===== src/rtl/fp_mul_seq.sv =====
// fp_mul_seq: sequential IEEE-754 single-precision multiplier.
//
// The significand product is built by a radix-2 shift-add, one multiplier
// bit per clock over 24 cycles. A start/busy/done handshake issues one
// operation at a time. Operands whose exponent field is all ones raise
// Exception. Operands whose exponent field is zero are treated as zero.
// Rounding is truncation. Denormal results are flushed to zero.
//
// Ports:
//   clk       in   rising-edge clock
//   rst_n     in   asynchronous active-low reset
//   start     in   operation request, sampled only when idle
//   A, B      in   operands {sign, exp, frac}
//   busy      out  an operation is in flight
//   done      out  one-cycle pulse; result and flags are valid from here on
//   result    out  product
//   Exception out  an operand had an all-ones exponent field
//   overflow  out  finite product exponent too large
//   underflow out  product exponent too small; result flushed to zero
module fp_mul_seq #(
    parameter int EXP_W  = 8,
    parameter int MANT_W = 23,
    parameter int BIAS   = 127
) (
    input  logic                      clk,
    input  logic                      rst_n,
    input  logic                      start,
    input  logic [EXP_W+MANT_W:0]     A,
    input  logic [EXP_W+MANT_W:0]     B,
    output logic                      busy,
    output logic                      done,
    output logic [EXP_W+MANT_W:0]     result,
    output logic                      Exception,
    output logic                      overflow,
    output logic                      underflow
);

    localparam int WORD_W = EXP_W + MANT_W + 1;
    localparam int SIG_W  = MANT_W + 1;
    localparam int PROD_W = 2 * SIG_W;
    localparam int ESUM_W = EXP_W + 2;
    localparam int CNT_W  = $clog2(SIG_W);

    localparam logic [CNT_W-1:0]         CNT_LAST  = CNT_W'(SIG_W - 1);
    localparam logic [CNT_W-1:0]         CNT_ONE   = CNT_W'(1);
    localparam logic signed [ESUM_W-1:0] BIAS_S    = ESUM_W'(BIAS);
    localparam logic signed [ESUM_W-1:0] EXP_ALL_S = ESUM_W'((1 << EXP_W) - 1);
    localparam logic signed [ESUM_W-1:0] ONE_S     = ESUM_W'(1);
    localparam logic signed [ESUM_W-1:0] ZERO_S    = '0;

    typedef enum logic [1:0] {
        IDLE,
        CALC,
        NORM
    } state_t;

    state_t                     state_q, state_d;
    logic [CNT_W-1:0]           cnt_q, cnt_d;
    logic [PROD_W-1:0]          acc_q, acc_d;
    logic [SIG_W-1:0]           ma_q, ma_d;
    logic [SIG_W-1:0]           mb_q, mb_d;
    logic                       sign_q, sign_d;
    logic signed [ESUM_W-1:0]   esum_q, esum_d;

    // Completed results pass through a one-cycle staging register before
    // reaching the outputs, so done lands one edge after the core returns
    // to IDLE. While it is pending the core does not accept new work.
    logic                       pend_q, pend_d;
    logic [WORD_W-1:0]          pend_res_q, pend_res_d;
    logic                       pend_exc_q, pend_exc_d;
    logic                       pend_ovf_q, pend_ovf_d;
    logic                       pend_unf_q, pend_unf_d;

    logic                       busy_q, busy_d;
    logic                       done_q, done_d;
    logic [WORD_W-1:0]          result_q, result_d;
    logic                       exc_q, exc_d;
    logic                       ovf_q, ovf_d;
    logic                       unf_q, unf_d;

    logic [EXP_W-1:0]           a_exp, b_exp;
    logic                       a_inf, b_inf, a_zero, b_zero;
    logic                       sign_in;
    logic                       accept;
    logic [MANT_W-1:0]          norm_frac;
    logic signed [ESUM_W-1:0]   norm_exp;

    assign a_exp   = A[WORD_W-2:MANT_W];
    assign b_exp   = B[WORD_W-2:MANT_W];
    assign a_inf   = (a_exp == {EXP_W{1'b1}});
    assign b_inf   = (b_exp == {EXP_W{1'b1}});
    assign a_zero  = (a_exp == '0);
    assign b_zero  = (b_exp == '0);
    assign sign_in = A[WORD_W-1] ^ B[WORD_W-1];
    assign accept  = (state_q == IDLE) && start && !pend_q;

    // Normalisation: the product of two [1,2) significands lies in [1,4),
    // so at most one extra exponent increment is needed.
    always_comb begin
        norm_frac = acc_q[PROD_W-3 -: MANT_W];
        norm_exp  = esum_q;
        if (acc_q[PROD_W-1]) begin
            norm_frac = acc_q[PROD_W-2 -: MANT_W];
            norm_exp  = esum_q + ONE_S;
        end
    end

    always_comb begin
        state_d    = state_q;
        cnt_d      = cnt_q;
        acc_d      = acc_q;
        ma_d       = ma_q;
        mb_d       = mb_q;
        sign_d     = sign_q;
        esum_d     = esum_q;
        pend_d     = 1'b0;
        pend_res_d = pend_res_q;
        pend_exc_d = pend_exc_q;
        pend_ovf_d = pend_ovf_q;
        pend_unf_d = pend_unf_q;

        case (state_q)
            IDLE: begin
                if (accept) begin
                    sign_d     = sign_in;
                    esum_d     = $signed({2'b00, a_exp}) + $signed({2'b00, b_exp}) - BIAS_S;
                    ma_d       = {1'b1, A[MANT_W-1:0]};
                    mb_d       = {1'b1, B[MANT_W-1:0]};
                    cnt_d      = '0;
                    acc_d      = '0;
                    pend_exc_d = 1'b0;
                    pend_ovf_d = 1'b0;
                    pend_unf_d = 1'b0;
                    // Inf/NaN beats zero, so Inf x 0 reports Exception.
                    if (a_inf || b_inf) begin
                        pend_d     = 1'b1;
                        pend_exc_d = 1'b1;
                        pend_res_d = {sign_in, {EXP_W{1'b1}}, {MANT_W{1'b0}}};
                    end else if (a_zero || b_zero) begin
                        pend_d     = 1'b1;
                        pend_res_d = {sign_in, {(WORD_W-1){1'b0}}};
                    end else begin
                        state_d = CALC;
                    end
                end
            end
            CALC: begin
                if (mb_q[cnt_q]) begin
                    acc_d = acc_q + ({{SIG_W{1'b0}}, ma_q} << cnt_q);
                end
                cnt_d = cnt_q + CNT_ONE;
                if (cnt_q == CNT_LAST) begin
                    state_d = NORM;
                end
            end
            NORM: begin
                pend_d  = 1'b1;
                state_d = IDLE;
                if (norm_exp >= EXP_ALL_S) begin
                    pend_ovf_d = 1'b1;
                    pend_res_d = {sign_q, {EXP_W{1'b1}}, {MANT_W{1'b0}}};
                end else if (norm_exp <= ZERO_S) begin
                    pend_unf_d = 1'b1;
                    pend_res_d = {sign_q, {(WORD_W-1){1'b0}}};
                end else begin
                    pend_res_d = {sign_q, norm_exp[EXP_W-1:0], norm_frac};
                end
            end
            default: begin
                state_d = IDLE;
            end
        endcase
    end

    // Output stage. Flags drop at each accept; result holds until the next
    // completion overwrites it.
    always_comb begin
        busy_d   = (state_q != IDLE);
        done_d   = pend_q;
        result_d = result_q;
        exc_d    = exc_q;
        ovf_d    = ovf_q;
        unf_d    = unf_q;
        if (pend_q) begin
            result_d = pend_res_q;
            exc_d    = pend_exc_q;
            ovf_d    = pend_ovf_q;
            unf_d    = pend_unf_q;
        end else if (accept) begin
            exc_d = 1'b0;
            ovf_d = 1'b0;
            unf_d = 1'b0;
        end
    end

    always_ff @(posedge clk or negedge rst_n) begin
        if (!rst_n) begin
            state_q    <= IDLE;
            cnt_q      <= '0;
            acc_q      <= '0;
            ma_q       <= '0;
            mb_q       <= '0;
            sign_q     <= 1'b0;
            esum_q     <= '0;
            pend_q     <= 1'b0;
            pend_res_q <= '0;
            pend_exc_q <= 1'b0;
            pend_ovf_q <= 1'b0;
            pend_unf_q <= 1'b0;
            busy_q     <= 1'b0;
            done_q     <= 1'b0;
            result_q   <= '0;
            exc_q      <= 1'b0;
            ovf_q      <= 1'b0;
            unf_q      <= 1'b0;
        end else begin
            state_q    <= state_d;
            cnt_q      <= cnt_d;
            acc_q      <= acc_d;
            ma_q       <= ma_d;
            mb_q       <= mb_d;
            sign_q     <= sign_d;
            esum_q     <= esum_d;
            pend_q     <= pend_d;
            pend_res_q <= pend_res_d;
            pend_exc_q <= pend_exc_d;
            pend_ovf_q <= pend_ovf_d;
            pend_unf_q <= pend_unf_d;
            busy_q     <= busy_d;
            done_q     <= done_d;
            result_q   <= result_d;
            exc_q      <= exc_d;
            ovf_q      <= ovf_d;
            unf_q      <= unf_d;
        end
    end

    assign busy      = busy_q;
    assign done      = done_q;
    assign result    = result_q;
    assign Exception = exc_q;
    assign overflow  = ovf_q;
    assign underflow = unf_q;

endmodule


===== config.mk =====
export PLATFORM = asap7
export DESIGN_NAME = fp_mul_seq
export DESIGN_NICKNAME = d
export VERILOG_FILES = /design/src/rtl/fp_mul_seq.sv
export SDC_FILE = /design/constraint.sdc
export NUM_CORES = 1
export LEC_CHECK = 0
export BUFFER_PORTS_ARGS = -buffer_cell BUFx3_ASAP7_75t_R
export CORE_MARGIN = 1
export CORE_UTILIZATION = 49
export CORNER = BC
export CTS_BUF_LIST = BUFx8_ASAP7_75t_R
export DETAILED_ROUTE_END_ITERATION = 7
export PLACE_DENSITY_LB_ADDON = 0.15
export SLEW_MARGIN = 40
export SYNTH_ARGS = -nofsm -noshare
export SYNTH_HDL_FRONTEND = slang
export SYNTH_SLANG_ARGS = --single-unit

===== constraint.sdc =====
# times in ps, capacitances in fF
create_clock -name clk -period 420 [get_ports clk]
set_clock_uncertainty 5 [all_clocks]
set_input_delay 0 -clock clk [delete_from_list [all_inputs] [get_ports clk]]
set_output_delay 0 -clock clk [all_outputs]
set_load 10 [all_outputs]

# Word-level counts from Yosys, hierarchy flattened
# Index checks and enable logic that the tools add are counted.
# word_totals
latch_bits,0
reg_bits,187
mem_count,0
wordCells,95
romBits,0
ram_bits,0
# classes
bitwise_logic,1
div_mod_pow,0
n_mux,34
shifts,1
eq_ne,14
addsub,5
order_cmp,3
n_reduce_logical,19
n_mul,0
# ops
op,count
$mux W32,3
$mux W48,2
$pmux W48 S2,1
$pmux W32 S2,1
$mux W31,2
$add A48 B48 Y48,1
$shl A24 B5 Y48,1
$mux W23,1
$eq A8 B8 Y1 const B,2
$logic_not A8 Y1,2
$ne A2 B2 Y1 const B,8
$mux W1,12
$add A10 B2 Y10 const B,1
$ge A10 B9 Y1 const B,1
$le A10 B1 Y1 const B,1
$mux W10,1
$pmux W5 S2,1
$sub A9 B7 Y10 const B,1
$add A8 B8 Y9,1
$reduce_and A3 Y1,3
$mux W2,4
$reduce_and A4 Y1,2
$reduce_bool A2 Y1,4
$lt A5 B6 Y1 const B,1
other kinds (15),20

# Logic depth before layout (Yosys ltp)
# Gate-level depths: netlist (run 1).
# logic_depth
depth_word,6
ltp_mapped,16

# Worst setup path before layout (run 1)
# OpenSTA, ideal clock, no wires.
# synth_path
kind,flip-flop to flip-flop
startpoint,register cnt_q[1]
endpoint,register acc_q[28]
synth_period_minus_slack_ps,396.8
setup_ps,14.7
arrival_time_ps,377.1
setup_slack_ps,23.2
n_path_buf,2
stages_incl_launch_ff,15
cell_sequence,DFFASRHQNx1 BUFx12f BUFx12f OA211x2 OR3x2 AO33x2 OR4x1 AO21x2 AO211x2 OR4x1 NAND2x1 AO21x2 XOR2x1 AND3x1 AO21x2
# synth_between
elab_chain_cells,4
# synth_lines
element,line,source
"start, declared",58,"logic [CNT_W-1:0] cnt_q, cnt_d;"
"start signal, assigned",218,cnt_q <= cnt_d;
$shl A24 B5 Y48 or $bmux W1 S5 (tied branches),"149, 148",
$add A48 B48 Y48 or $mux W1 (tied branches),"149, 148",
$mux W48 or $ne A2 B2 Y1 (tied branches),--,
$pmux W48 S2 or $reduce_and A3 Y1 (tied branches),--,
"end signal, assigned",200,acc_q <= '0;
"end signal, assigned",219,acc_q <= acc_d;
"end, declared",59,"logic [PROD_W-1:0] acc_q, acc_d;"
# Several ways; a longest one is shown, not always the timed one. The select of a mux whose other input is x is not followed.
# A chain may end at the register's enable or synchronous reset.

# Worst setup path in the final report (run 1)
# layout_path
startpoint,register cnt_q[1]
endpoint,register acc_q[39]
# Same word-level chain as after synthesis.

==> results of run 1 <==
[placed cells by master, fill, tap and decap left out, types with 7 or more instances in the layout]
cell type / count
AO31x2: 18
AND3x1: 112
DFFASRHQNx1: 186
AO21x2: 9
AOI221x1: 12
AO21x1: 159
AO211x2: 9
XOR2x2: 19
AO33x2: 11
NAND2x2: 11
NOR2x1: 54
OAI21x1: 42
OR2x2: 31
BUFx6f: 22
BUFx3: 231
NAND3x1: 8
MAJx2: 22
OA211x2: 90
TIEHIx1: 186
INVx1: 157
NAND2x1: 134
OA31x2: 13
AO32x1: 14
AOI22x1: 13
XNOR2x2: 62
OAI22x1: 35
AND2x2: 103
NOR3x1: 10
OR5x1: 7
AOI21x1: 43
AO221x1: 15
AO22x1: 25
OR3x1: 79
OR3x2: 10
OA21x2: 135
AOI211x1: 13
BUFx8: 17
OR4x1: 26
BUFx2: 289
AND4x1: 45
[cell type report]
type	instances	area [µm²]	area share, %
tie cells	186	8.136	2.647
inverters	161	7.144	2.325
repair buffers	558	47.52	15.46
flip-flops and latches	186	70.51	22.94
clock buffers	17	2.974	0.9678
well taps	164	4.782	1.556
multi-input cells	1445	162.0	52.71
clock inverters	15	4.287	1.395
[timing repair]
action	4_1_cts	5_1_grt
endpoints found under the hold margin	135	54
resized for setup	3	55
setup buffers	3	51
setup endpoints to repair	6	26
pin swaps	2	81
gates cloned	2	5
hold buffers	257	32
[through the flow]
stage	area (µm²)	worst slack, ps	utilization [%]	TNS [ps]	hold slack (ps)
detailed placement	270.3	1.375	54.48	0	9.211
global route	307.3	-13.16	61.94	-126.4	0.07278
CTS	296.9	-2.954	59.84	-2.954	0.03906
global placement	270.3	2.921	54.48	0	9.025
finish	307.3	-9.109	61.94	-67.39	-2.640
floorplan	255.9	23.23	-	0	-21.90
[worst min-delay path by stage]
stage / start / end / slack, ps / cells past startpoint
6_report: rst_n / acc_q[4] / -3 / 6
4_1_cts: A[2] / ma_q[2] / 0.04 / 7
3_3_place_gp: B[0] / mb_q[0] / 9 / 2
3_5_place_dp: B[4] / mb_q[4] / 9 / 2
5_1_grt: B[28] / state_q[0] / 0.07 / 5
2_1_floorplan: rst_n / Exception / -22 / 0
[power breakdown]
group | switching [µW] | internal [µW] | leakage [µW]
Combinational | 3750 | 3500 | 0.165
Clock | 336 | 232 | 0.00464
Sequential | 317 | 1080 | 0.0219
Total | 4410 | 4810 | 0.191
[flip-flops by register name (all words and copies together), names as in the netlist, 2 cells and up]
signal,flops
acc_q,48
cnt_q,5
esum_q,10
ma_q,24
mb_q,23
pend_res_q,32
result,32
state_q,2
[worst max-delay path, stage by stage, from the launching register on]
cell and delay, ps:
DFFASRHQNx1 51, BUFx6f 22, BUFx12f 16, NAND2x2 6, OA211x2 29, OR3x2 31, AO21x1 21, AO33x2 39
XNOR2x1 27, AND4x2 34, AND4x1 26, OAI21x1 13, AND2x4 19, OR3x1 18, OA211x2 26, OAI22x1 11
[per-layer routing]
layer  part of all wire, %  GRT usage, %  vias to the layer above
M1                       -             -                     8031
M2                      33         30.93                    12247
M3                      52         30.00                     1678
M4                      11         2.861                      210
M5                     4.2         4.097                        6
M6                    0.18        0.2411                        4
M7                    0.28        0.3108                        -
[cells by family after synthesis]
group | share of synthesized area, %
buffers and inverters | 6.713
other | 0.01765
adder cells (fa/ha/maj) | 1.659
flip-flops | 28.45
AND/OR/NAND/NOR | 24.40
XOR/XNOR | 5.807
AO/OA/AOI/OAI | 32.95
==> results.md, run 1 <==
* Status: complete, but fails checks
* Violations in the final reports: hold timing, setup timing
* Ratio of routed vias to standard cells at 8.117
* Final hold violations at 6
* Flip-flop cell with the highest count after synthesis: DFFASRHQNx1
* Hold_ws at -2.640 ps
* Fraction of synthesis flops using an asynchronous set or reset pin at 100.0%
* Insertion delay to the later sink of the worst-skew pair at between 60 and 70 ps
* Cell total after placement at 2348
* Fraction of synthesized cell area taken by the top area cell type at 28.45%
* Global-route wire length before repair at 10470 µm
* Max capacitance violation total at 0
* Total clock buffers created by CTS at 17
* End of the critical path: acc_q[39]
* Highest achievable clock rate at 2330 MHz
* CTS tree: done
* Final net count at 2628
* Setup CP Type: flop to flop
* I/O Buffers at 103
* DR iter-0 viols at 592
* Routed length on M2 at around 2400 µm
* Area growth syn-to-layout at 24.02%
* Synth area leader: DFFASRHQNx1
* Setup crit start kind: flop
* Mean Syn Cell Area at 0.1301 µm²
* Unrepaired setup endpoints after global routing: yes
* Number of levels in the clock H-tree at 4
* Reg2Reg Setup Slack at -9 ps
* Routed Antenna Nets at 0
* Share of the yosys chip area belonging to registers at 28.45%
* Total Power at 9216 µW
* Share of the clock period used by the worst path after layout at 102.2%
* Setup WS post-layout at -9.109 ps
* Count of cells along the worst register-to-register path at 15
* Routed wl M3 at 3711 µm
* Slew at the pin closest to its max-slew limit at 130.7 ps
* TritonCTS sink count at 186
* Post-synthesis instance area at roughly 250 µm²
* Area of the die at 599.7 µm²
* Power per cell area at 29990 nW/µm²
* Cell variety after synth at 53
* Total routed wirelength at slightly above 7000 µm
* Synth cell count leaders: DFFASRHQNx1, AO21x1, INVx1
* Average wire per cell in the routed design at approximately 2.6 µm
* Number of detailed-route iterations in the first pass at 4
* Routability congestion estimate from global placement at between 0.6 and 0.7
* Leak Pwr at 0.1913 µW
* Area inside the core boundary at roughly 500 µm²
* Die span in y at 24.49 µm
* R2r endpoint: acc_q[39]
* Routed wire length on M4 at 758 µm
* Total congestion overflow at 0
* Floorplan die width at between 20 and 25 µm
* Hold Path Class: primary input to async pin
* FP Rows at 82
* Via count at 22176
* Normalized max-slew margin at 59.16%
* Flip-flop and latch count after synthesis at 186
* CTS Buffer Depth at 2
* HPWL reported at the end of detailed placement at 5235 µm
* Element type at the critical path end: flop
* Post-route DRC at 0
* Endpoints failing setup at 15
* Post-synthesis instance total at ~1900
* Share of final-layout standard cells stronger than drive strength 1 at 45.72%
* Maximum fanout count along the critical path at 7
* Starting density of the core at between 40 and 50%
* Final number of max-transition violations at 0
* Worst setup path startpoint: cnt_q[1]
* Count of placed standard cells in the final layout, fillers left out at 2732
* Startpoint of the lowest-slack register-to-register path: cnt_q[1]
* Required time of the critical path at 453 ps
* Final min period at 429.1 ps
* I/O pin count at 104
* CP Data Arrival Time at 462 ps
* Number of global-route vias before repair at 19315
* Antenna diode count at 0
* Clock-pin transition on the worst setup and hold timing paths at 18 ps
* Cell with the most instances after synthesis: DFFASRHQNx1
* Pin count of the biggest net entering global routing at 69
* Filler Cells Inserted at 2518
* Synth warn at 1
* Root Driver: BUFx8
* Total global routing track utilization at ~14%
* Max VDD drop at 9.146 mV
* Dominant cells by area after synthesis: DFFASRHQNx1, AO21x1, OA21x2, NAND2x1, OA211x2
No activity file was read; power rests on OpenSTA's default activity.
==> run 2: changes to the inputs <==
Settings changed: BUFFER_PORTS_ARGS -buffer_cell BUFx3_ASAP7_75t_R to -buffer_cell BUFx4_ASAP7_75t_R.
==> run 2 against run 1 <==
Net effect:
- the run ends with setup timing unresolved
- critical endpoint is now acc_q[42]
- clock-buffer cell count unchanged
- critical path depth is 2 higher
- first-iteration DRC count down 13%
- fmax grew 1.6%
- total power is 0.26% higher
- critical path type unchanged
- sequential share of layout area grew 0.19 points
- combinational power about the same
- clock power is essentially flat
- setup slack better by 6.8 ps
- wire length fell by 2.7%
- register-to-register slack improved by 7 ps
==> results.md, run 2 (synthesis results as in run 1) <==
* Insertion delay to the later sink of the worst-skew pair at 58 ps (was 65 ps)
* Switching fraction of total power at 47.53% (was 47.82%)
* Pin count of the biggest net entering global routing at 69 (unchanged)
* Cell-internal power at 4848 µW (was 4808 µW)
* Startpoint of the lowest-slack register-to-register path: cnt_q[1] (unchanged)
* Filler Cells Inserted at 2550 (was 2518)
* Area of the die at 599.7 µm² (unchanged)
* HPWL reported at the end of detailed placement at 5233 µm (was 5235 µm)
* Root Driver: BUFx8 (unchanged)
* Slew at the pin closest to its max-slew limit at 138.0 ps (was 130.7 ps)
* Violations in the final reports: setup timing (was hold timing, setup timing)
* Biggest register: acc_q (unchanged)
* Total clock buffers created by CTS at 17 (unchanged)
* FP Rows at 82 (unchanged)
* Final net count at 2585 (was 2628)
* Element type at the critical path end: flop (unchanged)
* Floorplan die width at 24.49 µm (unchanged)
* Total Power at 9240 µW (was 9216 µW)
* I/O Buffers at 103 (unchanged)
* Hold_ws at 3.657 ps (was -2.640 ps)
* Worst setup path startpoint: cnt_q[1] (unchanged)
* Total global routing track utilization at 13.98% (was 14.03%)
* Peak per-stage delay on the critical path at 46 ps (was 51 ps)
* Final hold violations at 0 (was 6)
* Setup WS post-layout at -2.273 ps (was -9.109 ps)
* CTS Buffer Depth at 2 (unchanged)
* Number of detailed-route iterations in the first pass at 4 (unchanged)
* Count of cells along the worst register-to-register path at 17 (was 15)
* Slowest stage cell on the critical path: DFFASRHQNx1 (unchanged)
* CP Data Arrival Time at 457 ps (was 462 ps)
* Largest register FFs at 48 (unchanged)
* Part of the total power dissipated in sequential elements at 15.0% (was 15.1%)
* Most common cell after layout, fill and taps aside: BUFx2 (unchanged)
* Leak Pwr at 0.1902 µW (was 0.1913 µW)
* Portion of total power attributed to the clock network at 6.1% (was 6.2%)
* Routed Antenna Nets at 0 (unchanged)
* Reg2Reg Setup Slack at -2 ps (was -9 ps)
* Starting density of the core at 49.94% (unchanged)
* Average wire per cell in the routed design at 2.607 µm (was 2.636 µm)
* Power per cell area at 30310 nW/µm² (was 29990 nW/µm²)
* TritonCTS sink count at 186 (unchanged)
* Number of levels in the clock H-tree at 4 (unchanged)
* Max VDD drop at 9.120 mV (was 9.146 mV)
* Maximum fanout count along the critical path at 6 (was 7)
* Routability congestion estimate from global placement at 0.6495 (was 0.6725)
* Global-route wire length before repair at 10510 µm (was 10470 µm)
* Share of the clock period used by the worst path after layout at 100.5% (was 102.2%)
* Hold Path Class: primary input to flop (was primary input to async pin)
* Final min period at 422.3 ps (was 429.1 ps)
* Setup crit start kind: flop (unchanged)
* Via count at 22136 (was 22176)
* Total routed wirelength at 7009 µm (was 7202 µm)
* Share of final-layout standard cells stronger than drive strength 1 at 44.12% (was 45.72%)
* Clock-pin transition on the worst setup and hold timing paths at 20 ps (was 18 ps)
* Most frequent cells in the layout: BUFx2, DFFASRHQNx1, TIEHIx1, AO21x1, INVx1 (was BUFx2, BUFx3, DFFASRHQNx1, TIEHIx1, AO21x1)
* Setup CP Type: flop to flop (unchanged)
* Normalized max-slew margin at 56.88% (was 59.16%)
* Final number of max-transition violations at 0 (unchanged)
* I/O pin count at 104 (unchanged)
* Die span in y at 24.49 µm (unchanged)
* Required time of the critical path at 455 ps (was 453 ps)
* Post-route DRC at 0 (unchanged)
* Highest achievable clock rate at 2368 MHz (was 2330 MHz)
* End of the critical path: acc_q[42] (was acc_q[39])
* Number of global-route vias before repair at 19350 (was 19315)
* CTS tree: done (unchanged)
* Max capacitance violation total at 0 (unchanged)
* Antenna diode count at 0 (unchanged)
* Area growth syn-to-layout at 23.03% (was 24.02%)
* Switching power at 4392 µW (was 4408 µW)
* Total negative slack for setup checks at -2.273 ps (was -67.39 ps)
* DR iter-0 viols at 513 (was 592)
* Cell chain of the critical path: BUFx6f > BUFx12f > BUFx12f > NAND2x2 > OA211x2 > OR3x1 > AO33x2 > OR3x1 > NAND2x1 > BUFx3 > AND3x1 > OR2x2 > AO222x2 > OA21x2 > AO21x1 > XNOR2x2 > OAI22x1 (was BUFx6f > BUFx12f > NAND2x2 > OA211x2 > OR3x2 > AO21x1 > AO33x2 > XNOR2x1 > AND4x2 > AND4x1 > OAI21x1 > AND2x4 > OR3x1 > OA211x2 > OAI22x1)
* Status: complete, but fails checks (unchanged)
* R2r endpoint: acc_q[42] (was acc_q[39])
* Area inside the core boundary at 496.2 µm² (unchanged)
* Endpoints failing setup at 1 (was 15)
* Part of the power in combinational logic at 78.8% (was 78.7%)
* Ratio of routed vias to standard cells at 8.232 (was 8.117)
* Unrepaired setup endpoints after global routing: yes (unchanged)
* Total congestion overflow at 0 (unchanged)
==> run 2: cell count changes in the layout (fill, tap and decap cells not counted), moves of 3 or more <==
cell,delta
NAND2x1,+4
OR3x1,+3
OR3x2,-3
AND4x1,+3
BUFx2,-47
AO21x1,+3
AO21x2,-3
AND4x2,-3
BUFx3,-94
NAND2x2,-4
BUFx4,+100
==> run 2: repair_timing <==
action,in CTS,in global routing
hold buffers,241,2
setup buffers,4,31
gates cloned,2,0
pin swaps,2,52
setup endpoints to repair,9,21
endpoints found under the hold margin,131,12
resized for setup,8,27
==> run 2: area by class of cell <==
cell class	instances	area (µm²)	share of cell area, %
Multi-Input combinational cell	1445	161.5	52.98
Inverter	161	7.144	2.343
Tap cell	164	4.782	1.569
Tie cell	186	8.136	2.669
Clock inverter	15	4.053	1.330
Timing Repair Buffer	515	45.75	15.01
Sequential cell	186	70.51	23.13
Clock buffer	17	2.974	0.9756
==> run 2: critical path, delay by kind of cell (launching register included) <==
family | cells | cell delay, ps
compound gates | 6 | 145
xor+xnor | 1 | 25
buf+inv | 4 | 65
flops | 1 | 46
simple gates | 6 | 111
==> run 2: how the worst min path moves through the flow <==
stage | start | cells past startpoint | to | slack (ps)
detailed placement | B[6] | 2 | mb_q[6] | 16
CTS | A[25] | 4 | state_q[0] | 0.3
global placement | B[4] | 2 | mb_q[4] | 15
floorplan | rst_n | 0 | Exception | -22
global route | A[25] | 4 | state_q[0] | 2
finish | A[25] | 4 | state_q[0] | 4
==> run 2: per-layer routing <==
layer | global-route usage [%] | vias to the layer above | routed length (µm)
M7 | 0 | - | 0
M6 | 0 | 0 | 0
M5 | 3.313 | 2 | 226
M4 | 3.017 | 208 | 708
M3 | 30.38 | 1693 | 3650
M2 | 31.13 | 12287 | 2423
M1 | - | 7946 | -
==> run 2: stage by stage <==
step / util [%] / worst slack, ps / instances / area [µm²]
6_report: 61.45 / -2.273 / 2689 / 304.9
3_5_place_dp: 55.25 / 1.545 / 2374 / 274.1
5_1_grt: 61.45 / -7.909 / 2689 / 304.9
3_3_place_gp: 55.25 / 5.058 / 2374 / 274.1
4_1_cts: 60.38 / -0.2799 / 2653 / 299.6
2_1_floorplan: - / 23.23 / 2090 / 255.9
==> run 2: power groups by stage <==
stage                     sequential [µW]  clock [µW]  combinational [µW]
after CTS                            1380         572                6960
final                                1390         568                7280
after floorplan                      1320           0                5620
after detailed placement             1400           0                6760
after global routing                 1410         593                7470
after global placement               1400           0                6730
